===== src/rtl/pipeline_pkg.sv =====
// Shared types for pipeline_controller and hazard_detect: FSM states, stage tags,
// forwarding selects and PC write-enable bit positions.
package pipeline_pkg;

  localparam int REG_W = 4;

  typedef enum logic [1:0] {
    ST_RUN      = 2'b00,
    ST_HAZARD   = 2'b01,
    ST_FLUSH    = 2'b10,
    ST_MEM_WAIT = 2'b11
  } ctrl_state_e;

  typedef struct packed {
    logic             valid;
    logic [REG_W-1:0] dst;
    logic             reg_write;
    logic             is_load;
    logic             mem_access;
    logic             overwrite_nz;
  } stage_tag_t;

  localparam int TAG_W = $bits(stage_tag_t);

  localparam logic [1:0] FWD_REGFILE = 2'b00;
  localparam logic [1:0] FWD_EX_MEM  = 2'b01;
  localparam logic [1:0] FWD_MEM_WB  = 2'b10;

  localparam int PC_JMP_COND_LO = 0;
  localparam int PC_JMP_UNCOND  = 1;
  localparam int PC_JMP_COND_HI = 2;

  function automatic logic is_cond_jump(input logic [2:0] pc_write_en);
    return pc_write_en[PC_JMP_COND_HI] | pc_write_en[PC_JMP_COND_LO];
  endfunction

endpackage


===== src/rtl/pipeline_controller_hazard_detect.sv =====
// hazard_detect: combinational compare of the decode sources against the EX/MEM tags.
// PIPELINE_FORWARDING_EN selects forwarding (load-use stall only) over stall-on-every-RAW.
module hazard_detect
  import pipeline_pkg::*;
#(
  parameter int NREG = 16
) (
  input  logic             dec_valid,
  input  logic [REG_W-1:0] src_a,
  input  logic [REG_W-1:0] src_b,
  input  logic             use_a,
  input  logic             use_b,
  input  logic             cond_jump,
  input  logic [TAG_W-1:0] ex_tag,
  input  logic [TAG_W-1:0] mem_tag,
  output logic             raw_stall,
  output logic             flag_hazard,
  output logic [1:0]       fwd_a_sel,
  output logic [1:0]       fwd_b_sel
);

  stage_tag_t ex_t;
  stage_tag_t mem_t;
  logic [NREG-1:0] ex_pend;
  logic [NREG-1:0] mem_pend;
  logic a_ex, a_mem, b_ex, b_mem;
  logic unused_tag_bits;

  assign ex_t  = ex_tag;
  assign mem_t = mem_tag;

  // One-hot view of which registers have a write in flight in each stage.
  for (genvar gi = 0; gi < NREG; gi++) begin : g_pend
    assign ex_pend[gi]  = ex_t.valid  && ex_t.reg_write  && (ex_t.dst  == REG_W'(gi));
    assign mem_pend[gi] = mem_t.valid && mem_t.reg_write && (mem_t.dst == REG_W'(gi));
  end

  assign a_ex  = dec_valid && use_a && ex_pend[src_a];
  assign a_mem = dec_valid && use_a && mem_pend[src_a];
  assign b_ex  = dec_valid && use_b && ex_pend[src_b];
  assign b_mem = dec_valid && use_b && mem_pend[src_b];

  assign flag_hazard = dec_valid && cond_jump && ex_t.valid && ex_t.overwrite_nz;

  always_comb begin
    raw_stall = 1'b0;
    fwd_a_sel = FWD_REGFILE;
    fwd_b_sel = FWD_REGFILE;
`ifdef PIPELINE_FORWARDING_EN
    // The younger producer (EX) wins; a load still in EX has no data to forward yet.
    raw_stall = (a_ex || b_ex) && ex_t.is_load;
    if (a_ex)       fwd_a_sel = ex_t.is_load ? FWD_REGFILE : FWD_EX_MEM;
    else if (a_mem) fwd_a_sel = FWD_MEM_WB;
    if (b_ex)       fwd_b_sel = ex_t.is_load ? FWD_REGFILE : FWD_EX_MEM;
    else if (b_mem) fwd_b_sel = FWD_MEM_WB;
`else
    raw_stall = a_ex || a_mem || b_ex || b_mem;
`endif
  end

  assign unused_tag_bits = ^{ex_t.mem_access, ex_t.is_load, mem_t.is_load,
                             mem_t.mem_access, mem_t.overwrite_nz};

endmodule


===== src/rtl/pipeline_controller.sv =====
// pipeline_controller: stall/flush/bubble/forward control for a 5-stage pipeline.
// Optional forwarding via macro PIPELINE_FORWARDING_EN (handled in hazard_detect).
module pipeline_controller
  import pipeline_pkg::*;
#(
  parameter int NREG = 16
) (
  input  logic             clk,
  input  logic             rst,
  input  logic             dec_valid,
  input  logic [REG_W-1:0] dec_src_a,
  input  logic [REG_W-1:0] dec_src_b,
  input  logic             dec_use_a,
  input  logic             dec_use_b,
  input  logic [REG_W-1:0] dec_dst,
  input  logic             dec_reg_write,
  input  logic             dec_is_load,
  input  logic [2:0]       dec_pc_write_en,
  input  logic             dec_overwrite_nz,
  input  logic             ex_branch_taken,
  input  logic             mem_ready,
  output logic             pc_stall,
  output logic             fd_stall,
  output logic             fd_flush,
  output logic             de_bubble,
  output logic [1:0]       fwd_a_sel,
  output logic [1:0]       fwd_b_sel,
  output logic [1:0]       ctrl_state
);

  ctrl_state_e state;
  stage_tag_t  ex_tag;
  stage_tag_t  mem_tag;
  stage_tag_t  dec_tag;
  logic        pend_branch;

  logic       raw_stall, flag_hazard;
  logic [1:0] fwd_a, fwd_b;
  logic       mem_stall, take_branch, hazard;
  logic       stall, flush, bubble;

  hazard_detect #(.NREG(NREG)) u_hazard (
    .dec_valid   (dec_valid),
    .src_a       (dec_src_a),
    .src_b       (dec_src_b),
    .use_a       (dec_use_a),
    .use_b       (dec_use_b),
    .cond_jump   (is_cond_jump(dec_pc_write_en)),
    .ex_tag      (ex_tag),
    .mem_tag     (mem_tag),
    .raw_stall   (raw_stall),
    .flag_hazard (flag_hazard),
    .fwd_a_sel   (fwd_a),
    .fwd_b_sel   (fwd_b)
  );

  // dec_is_load without a register write marks a store: a memory access with no result.
  always_comb begin
    dec_tag              = '0;
    dec_tag.valid        = dec_valid;
    dec_tag.dst          = dec_dst;
    dec_tag.reg_write    = dec_reg_write;
    dec_tag.is_load      = dec_is_load && dec_reg_write;
    dec_tag.mem_access   = dec_is_load;
    dec_tag.overwrite_nz = dec_overwrite_nz;
  end

  always_comb begin
    mem_stall   = mem_tag.valid && mem_tag.mem_access && !mem_ready;
    take_branch = ex_branch_taken || pend_branch;
    // The decode slot behind a taken branch was flushed, so it cannot raise a hazard.
    hazard      = (raw_stall || flag_hazard) && (state != ST_FLUSH);
    stall       = 1'b0;
    flush       = 1'b0;
    bubble      = 1'b0;
    if (mem_stall) begin
      stall = 1'b1;
    end else if (take_branch) begin
      flush  = 1'b1;
      bubble = 1'b1;
    end else if (state == ST_FLUSH) begin
      bubble = 1'b1;
    end else if (hazard) begin
      stall  = 1'b1;
      bubble = 1'b1;
    end else begin
      flush = dec_valid && dec_pc_write_en[PC_JMP_UNCOND];
    end
  end

  // Outputs are forced low while reset is held, independent of the clock.
  assign pc_stall   = rst && stall;
  assign fd_stall   = rst && stall;
  assign fd_flush   = rst && flush;
  assign de_bubble  = rst && bubble;
  assign fwd_a_sel  = rst ? fwd_a : FWD_REGFILE;
  assign fwd_b_sel  = rst ? fwd_b : FWD_REGFILE;
  assign ctrl_state = state;

  always_ff @(posedge clk or negedge rst) begin
    if (!rst) begin
      state       <= ST_RUN;
      ex_tag      <= '0;
      mem_tag     <= '0;
      pend_branch <= 1'b0;
    end else if (mem_stall) begin
      // Whole pipe freezes; a branch resolving meanwhile is replayed on release.
      state       <= ST_MEM_WAIT;
      pend_branch <= pend_branch || ex_branch_taken;
    end else begin
      pend_branch <= 1'b0;
      mem_tag     <= ex_tag;
      ex_tag      <= bubble ? '0 : dec_tag;
      if (take_branch)  state <= ST_FLUSH;
      else if (hazard)  state <= ST_HAZARD;
      else              state <= ST_RUN;
    end
  end

endmodule


===== config.mk =====
export PLATFORM = ihp-sg13g2
export DESIGN_NAME = pipeline_controller
export DESIGN_NICKNAME = d
export VERILOG_FILES = /design/src/rtl/pipeline_pkg.sv /design/src/rtl/pipeline_controller_hazard_detect.sv /design/src/rtl/pipeline_controller.sv
export SDC_FILE = /design/constraint.sdc
export NUM_CORES = 1
export LEC_CHECK = 0
export ABC_AREA = 1
export ABC_CLOCK_PERIOD_IN_PS = 2100
export BUFFER_PORTS_ARGS = -buffer_cell sg13g2_buf_2
export CAP_MARGIN = 40
export CORE_MARGIN = 20
export CORE_UTILIZATION = 58
export CTS_BUF_LIST = sg13g2_buf_8
export DETAILED_ROUTE_END_ITERATION = 8
export PLACE_DENSITY_LB_ADDON = 0.25
export SLEW_MARGIN = 25
export SYNTH_ARGS = -nofsm -noshare
export SYNTH_HDL_FRONTEND = slang
export SYNTH_HIERARCHICAL = 1
export SYNTH_SLANG_ARGS = --single-unit

===== constraint.sdc =====
create_clock -name clk -period 2.1 [get_ports clk]
set_clock_uncertainty 0.2 [all_clocks]
set_input_delay 0.42 -clock clk [delete_from_list [all_inputs] [get_ports clk]]
set_output_delay 0.42 -clock clk [all_outputs]
set_load 0.02 [all_outputs]

==> results of run 1 <==
-- cell usage in the layout, fill, tap and decap left out --
cell type,n
nand3_1,71
nand2_1,70
buf_2,36
inv_1,19
buf_1,19
dfrbpq_1,16
nor2_2,8
nand2_2,8
buf_8,7
nor2b_2,5
inv_2,4
nor2_1,4
mux2_1,4
tielo,4
nand3b_1,3
nor2b_1,3
o21ai_1,2
nand2b_1,2
dfrbpq_2,2
inv_8,1
a21oi_2,1
or2_1,1
and4_1,1
inv_4,1
-- final cells by class --
| type | instances | area (um^2) |
|---|---|---|
| Multi-Input combinational cell | 183 | 1630 |
| Fill cell | 216 | 1070 |
| Sequential cell | 18 | 885 |
| Timing Repair Buffer | 57 | 512 |
| Inverter | 23 | 151 |
| Clock buffer | 5 | 118 |
| Tie cell | 4 | 29.0 |
| Clock inverter | 2 | 10.9 |
-- per-stage QoR --
stage | worst slack, ns | area, um^2 | setup TNS (ns) | total power [W]
2_1_floorplan | 0.0236 | 2800 | 0 | 0.000553
3_3_place_gp | 0.0389 | 3030 | 0 | 0.000588
3_5_place_dp | 0.0309 | 3030 | 0 | 0.000590
4_1_cts | -0.0546 | 3240 | -0.146 | 0.000862
5_1_grt | -0.361 | 3340 | -1.43 | 0.000900
6_report | -0.195 | 3340 | -0.586 | 0.000866
-- worst paths after layout --
path                                             start                       to  slack, ns  cells after the start
min in group asynchronous                          rst    pend_branch$_DFF_PN0_       0.44                      2
worst min-delay path             ex_tag[1]$_DFFE_PN0N_   mem_tag[1]$_DFFE_PN0N_       0.08                      1
max in group asynchronous                          rst    ex_tag[8]$_DFFE_PN0N_       1.15                      2
worst max register to register  mem_tag[7]$_DFFE_PN0N_  ctrl_state[0]$_DFF_PN0_      -0.08                     21
worst min register to register   ex_tag[1]$_DFFE_PN0N_   mem_tag[1]$_DFFE_PN0N_       0.08                      1
worst max-delay path            mem_tag[7]$_DFFE_PN0N_                 fd_stall      -0.20                     14
-- sequential cells by signal, indices dropped and copies added (netlist names) --
signal       cells
pend_branch      1
ctrl_state       2
ex_tag           8
mem_tag          7
-- report_power, final --
group	internal [W]	switching, W
Clock	0.000178	0.0000886
Sequential	0.000484	0.00000862
Combinational	0.0000477	0.0000600
-- layer usage --
metal   vias up  global-route usage
Metal2      749               0.174
Metal1      884                   -
Metal5        -                   0
Metal3       64               0.110
Metal4        2             0.00200
-- worst max-delay path, stage by stage (launching register included) --
cell	delay [ns]
dfrbpq_1	0.22
nor2b_1	0.21
nand3_1	0.13
nand2_1	0.09
nand2_1	0.06
nand3_1	0.05
nand3_1	0.08
nand3_1	0.05
nand3_1	0.09
nand2_1	0.06
nor2_2	0.03
nand3b_1	0.13
buf_1	0.11
a21oi_2	0.10
buf_2	0.12
-- what timing repair did --
action,CTS,global route
endpoints found under the setup margin,3,5
pin swaps,0,13
resized for setup,3,14
setup buffers,10,6
hold buffers,0,0
==> results_dict.tcl, run 1 <==
set metrics [dict create \
    die_y_um 109 \
    synthCells 237 \
    dpl.hpwl_mm 4.55 \
    finalCritPeriodShare 1.09 \
    fp.dieW_um 109 \
    clk_latency_ns 0.14 \
    grt_pass1_wl_mm 9.42 \
    viasPerCell 5.82 \
    dpl.cell_count 271 \
    critPathArrivalTime_ns 1.68 \
    grt_max_degree 9 \
    fmax_mhz 436 \
    clk_pin_slew_worst_paths_ns 0.03 \
    numCtsBuffers 5 \
    relSlewSlack 0.888 \
    tightest_slew_ns 0.280 \
    place.gp.congestion 0.525 \
    drv_fanout 0 \
    status "complete, but fails checks" \
    hp-class "flip-flop to flip-flop" \
    fin_ws_ns -0.195 \
    rsz0062_at_grt "true" \
    path_class "flip-flop to output pin" \
    highest_layer "Metal5" \
    cp-start-kind "flip-flop" \
    wirelength_metal2_mm 3.04 \
    drt_iter0_drc 74 \
    nets 317 \
    cts_root_buf "buf_8" \
    stdcell_count 292 \
    clockBufferDepth 2 \
    n_antenna_cell 0 \
    endpoint_kind "output pin" \
    hold_ws_ns 0.0752 \
    final_core_util 0.756 \
    wirelength_mm 6.09 \
    n_tap_cell 0 \
    ant_nets 0 \
    cts.sinks 18 \
    power.static_leakage_nw 87.3 \
    metal4_wirelength_um 356 \
    vias 1699 \
    violations "negative setup slack" \
    metal3_length_mm 2.68 \
    critPathRequiredTime_ns 1.48 \
    irDropWorstVdd_mv 1.77 \
    dieArea_um2 11900 \
    finalHoldViolations 0 \
    io_pins 35 \
    grt_use_total 0.0695 \
    cts_max_level 2 \
    syn_to_final_growth_pct 20.3 \
    cts_tree "done" \
    wl_per_cell_um 20.9 \
    dr.pass1.iters 4 \
    power_density_nw_per_um2 260 \
    finalMaxSlewViolations 0 \
    start_util 0.629 \
    drv_cap 0 \
    crit_path_max_fanout 5 \
    core_um2 4410 \
    drive_gt1_frac 0.250 \
    yosysWarnings 4 \
    syn_area_per_cell_um2 11.7 \
    antenna_found_initial 0 \
    drc 0 \
    rows 17 \
    grt_pass1_vias 1670 \
    gr-total-overflow 0 \
    setup_viol 5 \
    min_period_ns 2.30 \
    io_buffers 30 \
    netlist_area_um2 2770 \
]
No activity file was read; power rests on OpenSTA's default activity.
==> inputs of run 2 (changes only) <==
HOLD_SLACK_MARGIN = 0.12   (was unset)
==> run 2 against run 1 <==
Largest cell class unchanged. Hold slack better by 0.060 ns. Maximum frequency is 0.14% lower. Core utilization up 1.1 points. Sequential power about the same. The flow still finishes with violations (negative setup slack). Sequential share of layout area decreased by 0.42 points.
==> results_dict.tcl, run 2 (synthesis gave the netlist of run 1 again) <==
set metrics [dict create \
    setup_viol 5 \
    vias 1712 \
    cts.sinks 18 \
    violations "negative setup slack" \
    drv_fanout 0 \
    grt_max_degree 9 \
    hold_path_depth 2 \
    nets 320 \
    crit_path_max_fanout 8 \
    viasPerCell 5.80 \
    num-fill-cells 210 \
    rr_worst_depth 22 \
    power.static_leakage_nw 86.1 \
    io_buffers 30 \
    drv_cap 0 \
    r2r_start "mem_tag[8]$_DFFE_PN0N_" \
    top_register "ex_tag" \
    gr-total-overflow 0 \
    drt_iter0_drc 103 \
    relSlewSlack 0.892 \
    cp_slowest_cell "dfrbpq_2" \
    dieArea_um2 11900 \
    fmax_mhz 435 \
    critPathArrivalTime_ns 1.68 \
    core_um2 4410 \
    die_y_um 109 \
    clk_latency_ns 0.14 \
    rr_endpoint "ctrl_state[0]$_DFF_PN0_" \
    final.setup.tns_ns -0.596 \
    status "complete, but fails checks" \
    dpl.hpwl_mm 4.55 \
    rrSetupSlack_ns -0.08 \
    critPathRequiredTime_ns 1.48 \
    layout_common_cells "nand3_1, nand2_1, buf_2, inv_1, buf_1" \
    drive_gt1_frac 0.244 \
    cts_max_level 2 \
    n_antenna_cell 0 \
    cts_tree "done" \
    finalHoldViolations 0 \
    fin_ws_ns -0.198 \
    endpoint_kind "output pin" \
    grt_pass1_wl_mm 9.61 \
    finalMaxSlewViolations 0 \
    min_period_ns 2.30 \
    final_common_cell "nand3_1" \
    io_pins 35 \
    cts_root_buf "buf_8" \
    drc 0 \
    place.gp.congestion 0.525 \
    path_delay_family "simple AND/OR/NAND/NOR gates" \
    stdcell_count 295 \
    syn_to_final_growth_pct 22.0 \
    max_stage_delay_ns 0.19 \
    fp.dieW_um 109 \
    path_class "flip-flop to output pin" \
    clk_pin_slew_worst_paths_ns 0.02 \
    rsz0062_at_grt "true" \
    clockBufferDepth 2 \
    n_tap_cell 0 \
    start_util 0.629 \
    grt_pass1_vias 1694 \
    largest_reg_flops 8 \
    min_to "ctrl_state[1]$_DFF_PN0_" \
    wirelength_mm 6.15 \
    crit_chain "nand2_2 -> nor2_2 -> nand3_1 -> nand2_2 -> nand2_1 -> nand3_1 -> nand3_1 -> nand3b_1 -> nand3b_1 -> nand2_1 -> nor2_2 -> nand3b_1 -> buf_1 -> a21oi_2 -> buf_2" \
    dpl.cell_count 271 \
    antenna_found_initial 0 \
    irDropWorstVdd_mv 1.77 \
    rows 17 \
    dr.pass1.iters 4 \
    cp-start-kind "flip-flop" \
    hp-class "flip-flop to flip-flop" \
    path_buf_inv 2 \
    wl_per_cell_um 20.8 \
    holdCritStartpoint "pend_branch$_DFF_PN0_" \
    grt_use_total 0.0708 \
    numCtsBuffers 5 \
    power_density_nw_per_um2 257 \
    tightest_slew_ns 0.271 \
    finalCritPeriodShare 1.09 \
    ant_nets 0 \
    total_power_w 0.000870 \
]
run 2: area by class of cell:
cell class | count | area [um^2] | area share
inverter | 23 | 151 | 0.0445
clock buffer | 5 | 118 | 0.0349
sequential | 18 | 884 | 0.261
clock inverter | 2 | 10.9 | 0.00322
multi-input combinational | 183 | 1630 | 0.482
tie | 4 | 29.0 | 0.00858
timing repair buffer | 60 | 561 | 0.166
run 2: through the flow:
stage / instance area, um^2 / hold slack (ns) / worst slack (ns) / utilization
finish: 3380 / 0.135 / -0.198 / 0.767
global route: 3380 / 0.157 / -0.361 / 0.767
CTS: 3290 / 0.132 / -0.0538 / 0.746
detailed placement: 3030 / 0.0705 / 0.0309 / 0.687
global placement: 3030 / 0.0766 / 0.0389 / 0.687
floorplan: 2800 / 0.0631 / 0.0236 / -
run 2: routing by layer:
| layer | wire length (um) | part of all wire | global-route usage |
|---|---|---|---|
| Metal5 | 0 | 0 | 0 |
| Metal4 | 322 | 0.052 | 0.00200 |
| Metal3 | 2730 | 0.44 | 0.112 |
| Metal2 | 3100 | 0.50 | 0.178 |
run 2: power breakdown:
part	internal [W]	switching [W]	total, W
clock network	0.000178	0.0000894	0.000267
logic	0.0000504	0.0000609	0.000111
registers	0.000483	0.00000829	0.000491
run 2: repair_timing:
action	CTS	global route
setup endpoints to repair	3	5
hold endpoints to repair	4	0
pin swaps	0	13
setup buffers	10	6
resized for setup	3	13
hold buffers	3	0
run 2: worst max path at each step:
stage | start | to | slack, ns | depth (start not counted)
after detailed placement | dec_src_b[0] | fd_flush | 0.03 | 15
after global placement | dec_src_b[0] | fd_flush | 0.04 | 15
final | mem_tag[8]$_DFFE_PN0N_ | fd_stall | -0.20 | 15
after global routing | mem_tag[7]$_DFFE_PN0N_ | fd_stall | -0.36 | 14
after CTS | mem_tag[8]$_DFFE_PN0N_ | pc_stall | -0.05 | 14
after floorplan | dec_src_a[0] | pc_stall | 0.02 | 13
run 2: worst reg2reg max path, stage by stage, from the launching register on:
cell and delay (ns):
dfrbpq_2 0.19, nand2_2 0.07, nor2_2 0.16, nand3_1 0.17
nand2_2 0.08, nand2_1 0.05, nand3_1 0.04, nand3_1 0.08
nand3b_1 0.06, nand3b_1 0.08, nand2_1 0.05, nor2_2 0.03
nand3b_1 0.13, buf_1 0.10, buf_1 0.07, buf_2 0.08
buf_2 0.07, buf_2 0.07, buf_2 0.07, buf_1 0.06
buf_1 0.06, buf_1 0.06, nand2_1 0.03
==> inputs of run 3 (changes only) <==
==> constraint.sdc (replaced) <==
create_clock -name clk -period 2.1 [get_ports clk]
set_clock_uncertainty 0.2 [all_clocks]
set_input_delay 0.42 -clock clk [delete_from_list [all_inputs] [get_ports clk]]
set_output_delay 0.42 -clock clk [all_outputs]
set_load 0.1 [all_outputs]
==> run 3 against run 2 <==
The flow still finishes with violations (negative setup slack). Hold slack got worse by 0.0043 ns. Sequential power about the same. Global-route usage increased by 0.49 points. Total power increased by 5.9%. Non-clock buffer count increased by 1. Core utilization increased by 5.6 points. Clock-buffer cell count unchanged. Largest power group unchanged. Highest routed layer unchanged.
==> results_dict.tcl, run 3 (synthesis gave the netlist of run 1 again) <==
set metrics [dict create \
    drv_fanout 0 \
    io_pins 35 \
    grt_use_total 0.0757 \
    drt_iter0_drc 240 \
    violations "negative setup slack" \
    power.static_leakage_nw 81.8 \
    irDropWorstVdd_mv 3.63 \
    final_common_cell "nand3_1" \
    clk_latency_ns 0.14 \
    wirelength_mm 6.52 \
    gr-total-overflow 0 \
    vias 1759 \
    rr_worst_depth 19 \
    cts_tree "done" \
    cts_max_level 2 \
    n_antenna_cell 0 \
    drc 0 \
    path_delay_family "simple AND/OR/NAND/NOR gates" \
    io_buffers 30 \
    viasPerCell 5.94 \
    num-fill-cells 170 \
    grt_pass1_wl_mm 10.2 \
    path_class "flip-flop to output pin" \
    n_tap_cell 0 \
    dpl-instance-area_um2 3320 \
    ant_nets 0 \
    clk_pin_slew_worst_paths_ns 0.02 \
    final.setup.tns_ns -0.849 \
    core_um2 4410 \
    multi_input_area_um2 1670 \
    cts_root_buf "buf_8" \
    critPathMostFrequentCell "nand3_1" \
    fmax_mhz 427 \
    hp-class "flip-flop to flip-flop" \
    status "complete, but fails checks" \
    regArea_um2 893 \
    holdCritStartpoint "mem_tag[5]$_DFFE_PN0N_" \
    numCtsBuffers 5 \
    drv_cap 0 \
    finalCritPeriodShare 1.11 \
    wl_per_cell_um 22.0 \
    rrSetupSlack_ns 0.19 \
    path_buf_inv 2 \
    layout_common_cells "nand3_1, nand2_1, buf_2, buf_1, inv_1" \
    finalHoldViolations 0 \
    cp_slowest_cell "dfrbpq_2" \
    nets 321 \
    place.gp.congestion 0.530 \
    hold_path_depth 1 \
    syn_to_final_growth_pct 30.9 \
    antenna_found_initial 0 \
    power_density_nw_per_um2 254 \
    setup_viol 4 \
    design_area_um2 3630 \
    cts.sinks 18 \
    fin_ws_ns -0.241 \
    grt_max_degree 9 \
    die_y_um 109 \
    max_stage_delay_ns 0.19 \
    grt_pass1_vias 1684 \
    dr.pass1.iters 4 \
    dieArea_um2 11900 \
    crit_chain "nand2_2 -> nor2_2 -> buf_1 -> nand3_1 -> nand2_2 -> nand2_1 -> nand3_1 -> nand3_1 -> nand3_1 -> nand3b_1 -> nand2_2 -> nor2_2 -> nand3b_1 -> a21oi_2 -> buf_16" \
    fp.dieW_um 109 \
    largest_reg_flops 8 \
    critPathRequiredTime_ns 1.48 \
    r2r_start "ex_tag[3]$_DFFE_PN0N_" \
    relSlewSlack 0.910 \
    endpoint_kind "output pin" \
    cp-start-kind "flip-flop" \
    rr_endpoint "ex_tag[4]$_DFFE_PN0N_" \
    finalMaxSlewViolations 0 \
    top_register "ex_tag" \
    start_util 0.629 \
    clockBufferDepth 2 \
    dpl.hpwl_mm 4.43 \
    final_core_util 0.824 \
    rsz0062_at_grt "true" \
    min_to "mem_tag[5]$_DFFE_PN0N_" \
    critPathArrivalTime_ns 1.72 \
    min_period_ns 2.34 \
    crit_path_max_fanout 8 \
    rows 17 \
    tightest_slew_ns 0.225 \
    drive_gt1_frac 0.294 \
]
run 3: cell count changes in the layout (fill, tap and decap cells not counted), sizes merged:
cell  before  now
buf       62   63
run 3: cell type report:
cell class / count / share of cell area
clock buffer: 5 / 0.0325
clock inverter: 2 / 0.00300
inverter: 23 / 0.0480
multi-input combinational: 183 / 0.461
sequential: 18 / 0.246
tie: 4 / 0.00799
timing repair buffer: 61 / 0.202
run 3: worst max-delay path by stage:
stage / start / end / slack, ns / cells past startpoint
5_1_grt: ex_tag[3]$_DFFE_PN0N_ / pc_stall / -0.39 / 15
3_5_place_dp: dec_src_b[0] / pc_stall / -0.07 / 12
3_3_place_gp: dec_src_a[0] / pc_stall / -0.04 / 13
4_1_cts: mem_tag[8]$_DFFE_PN0N_ / pc_stall / -0.16 / 14
2_1_floorplan: dec_src_b[0] / pc_stall / -0.16 / 13
6_report: ex_tag[3]$_DFFE_PN0N_ / pc_stall / -0.24 / 15
run 3: timing repair:
item	CTS	global route
hold buffers	3	0
hold endpoints to repair	4	0
pin swaps	20	19
gates resized for setup	17	10
endpoints found under the setup margin	4	6
setup buffers	3	4
run 3: per-stage QoR:
step	total power [W]	hold slack (ns)	worst slack, ns	instances
final	0.000922	0.131	-0.241	296
after floorplan	0.000589	0.0631	-0.156	240
after detailed placement	0.000640	0.0756	-0.0709	279
after CTS	0.000919	0.132	-0.160	292
after global routing	0.000954	0.148	-0.386	296
after global placement	0.000638	0.0712	-0.0354	279
run 3: metal layers:
layer | wire length [um] | track usage | vias to the layer above
Metal1 | - | - | 896
Metal3 | 2470 | 0.101 | 83
Metal2 | 3540 | 0.208 | 780
Metal4 | 503 | 0.00800 | 0
Metal5 | 0 | 0 | -
run 3: power breakdown:
part / switching, W / total (W) / internal (W)
Sequential: 0.00000815 / 0.000493 / 0.000485
Combinational: 0.0000948 / 0.000161 / 0.0000659
Clock: 0.0000902 / 0.000268 / 0.000178
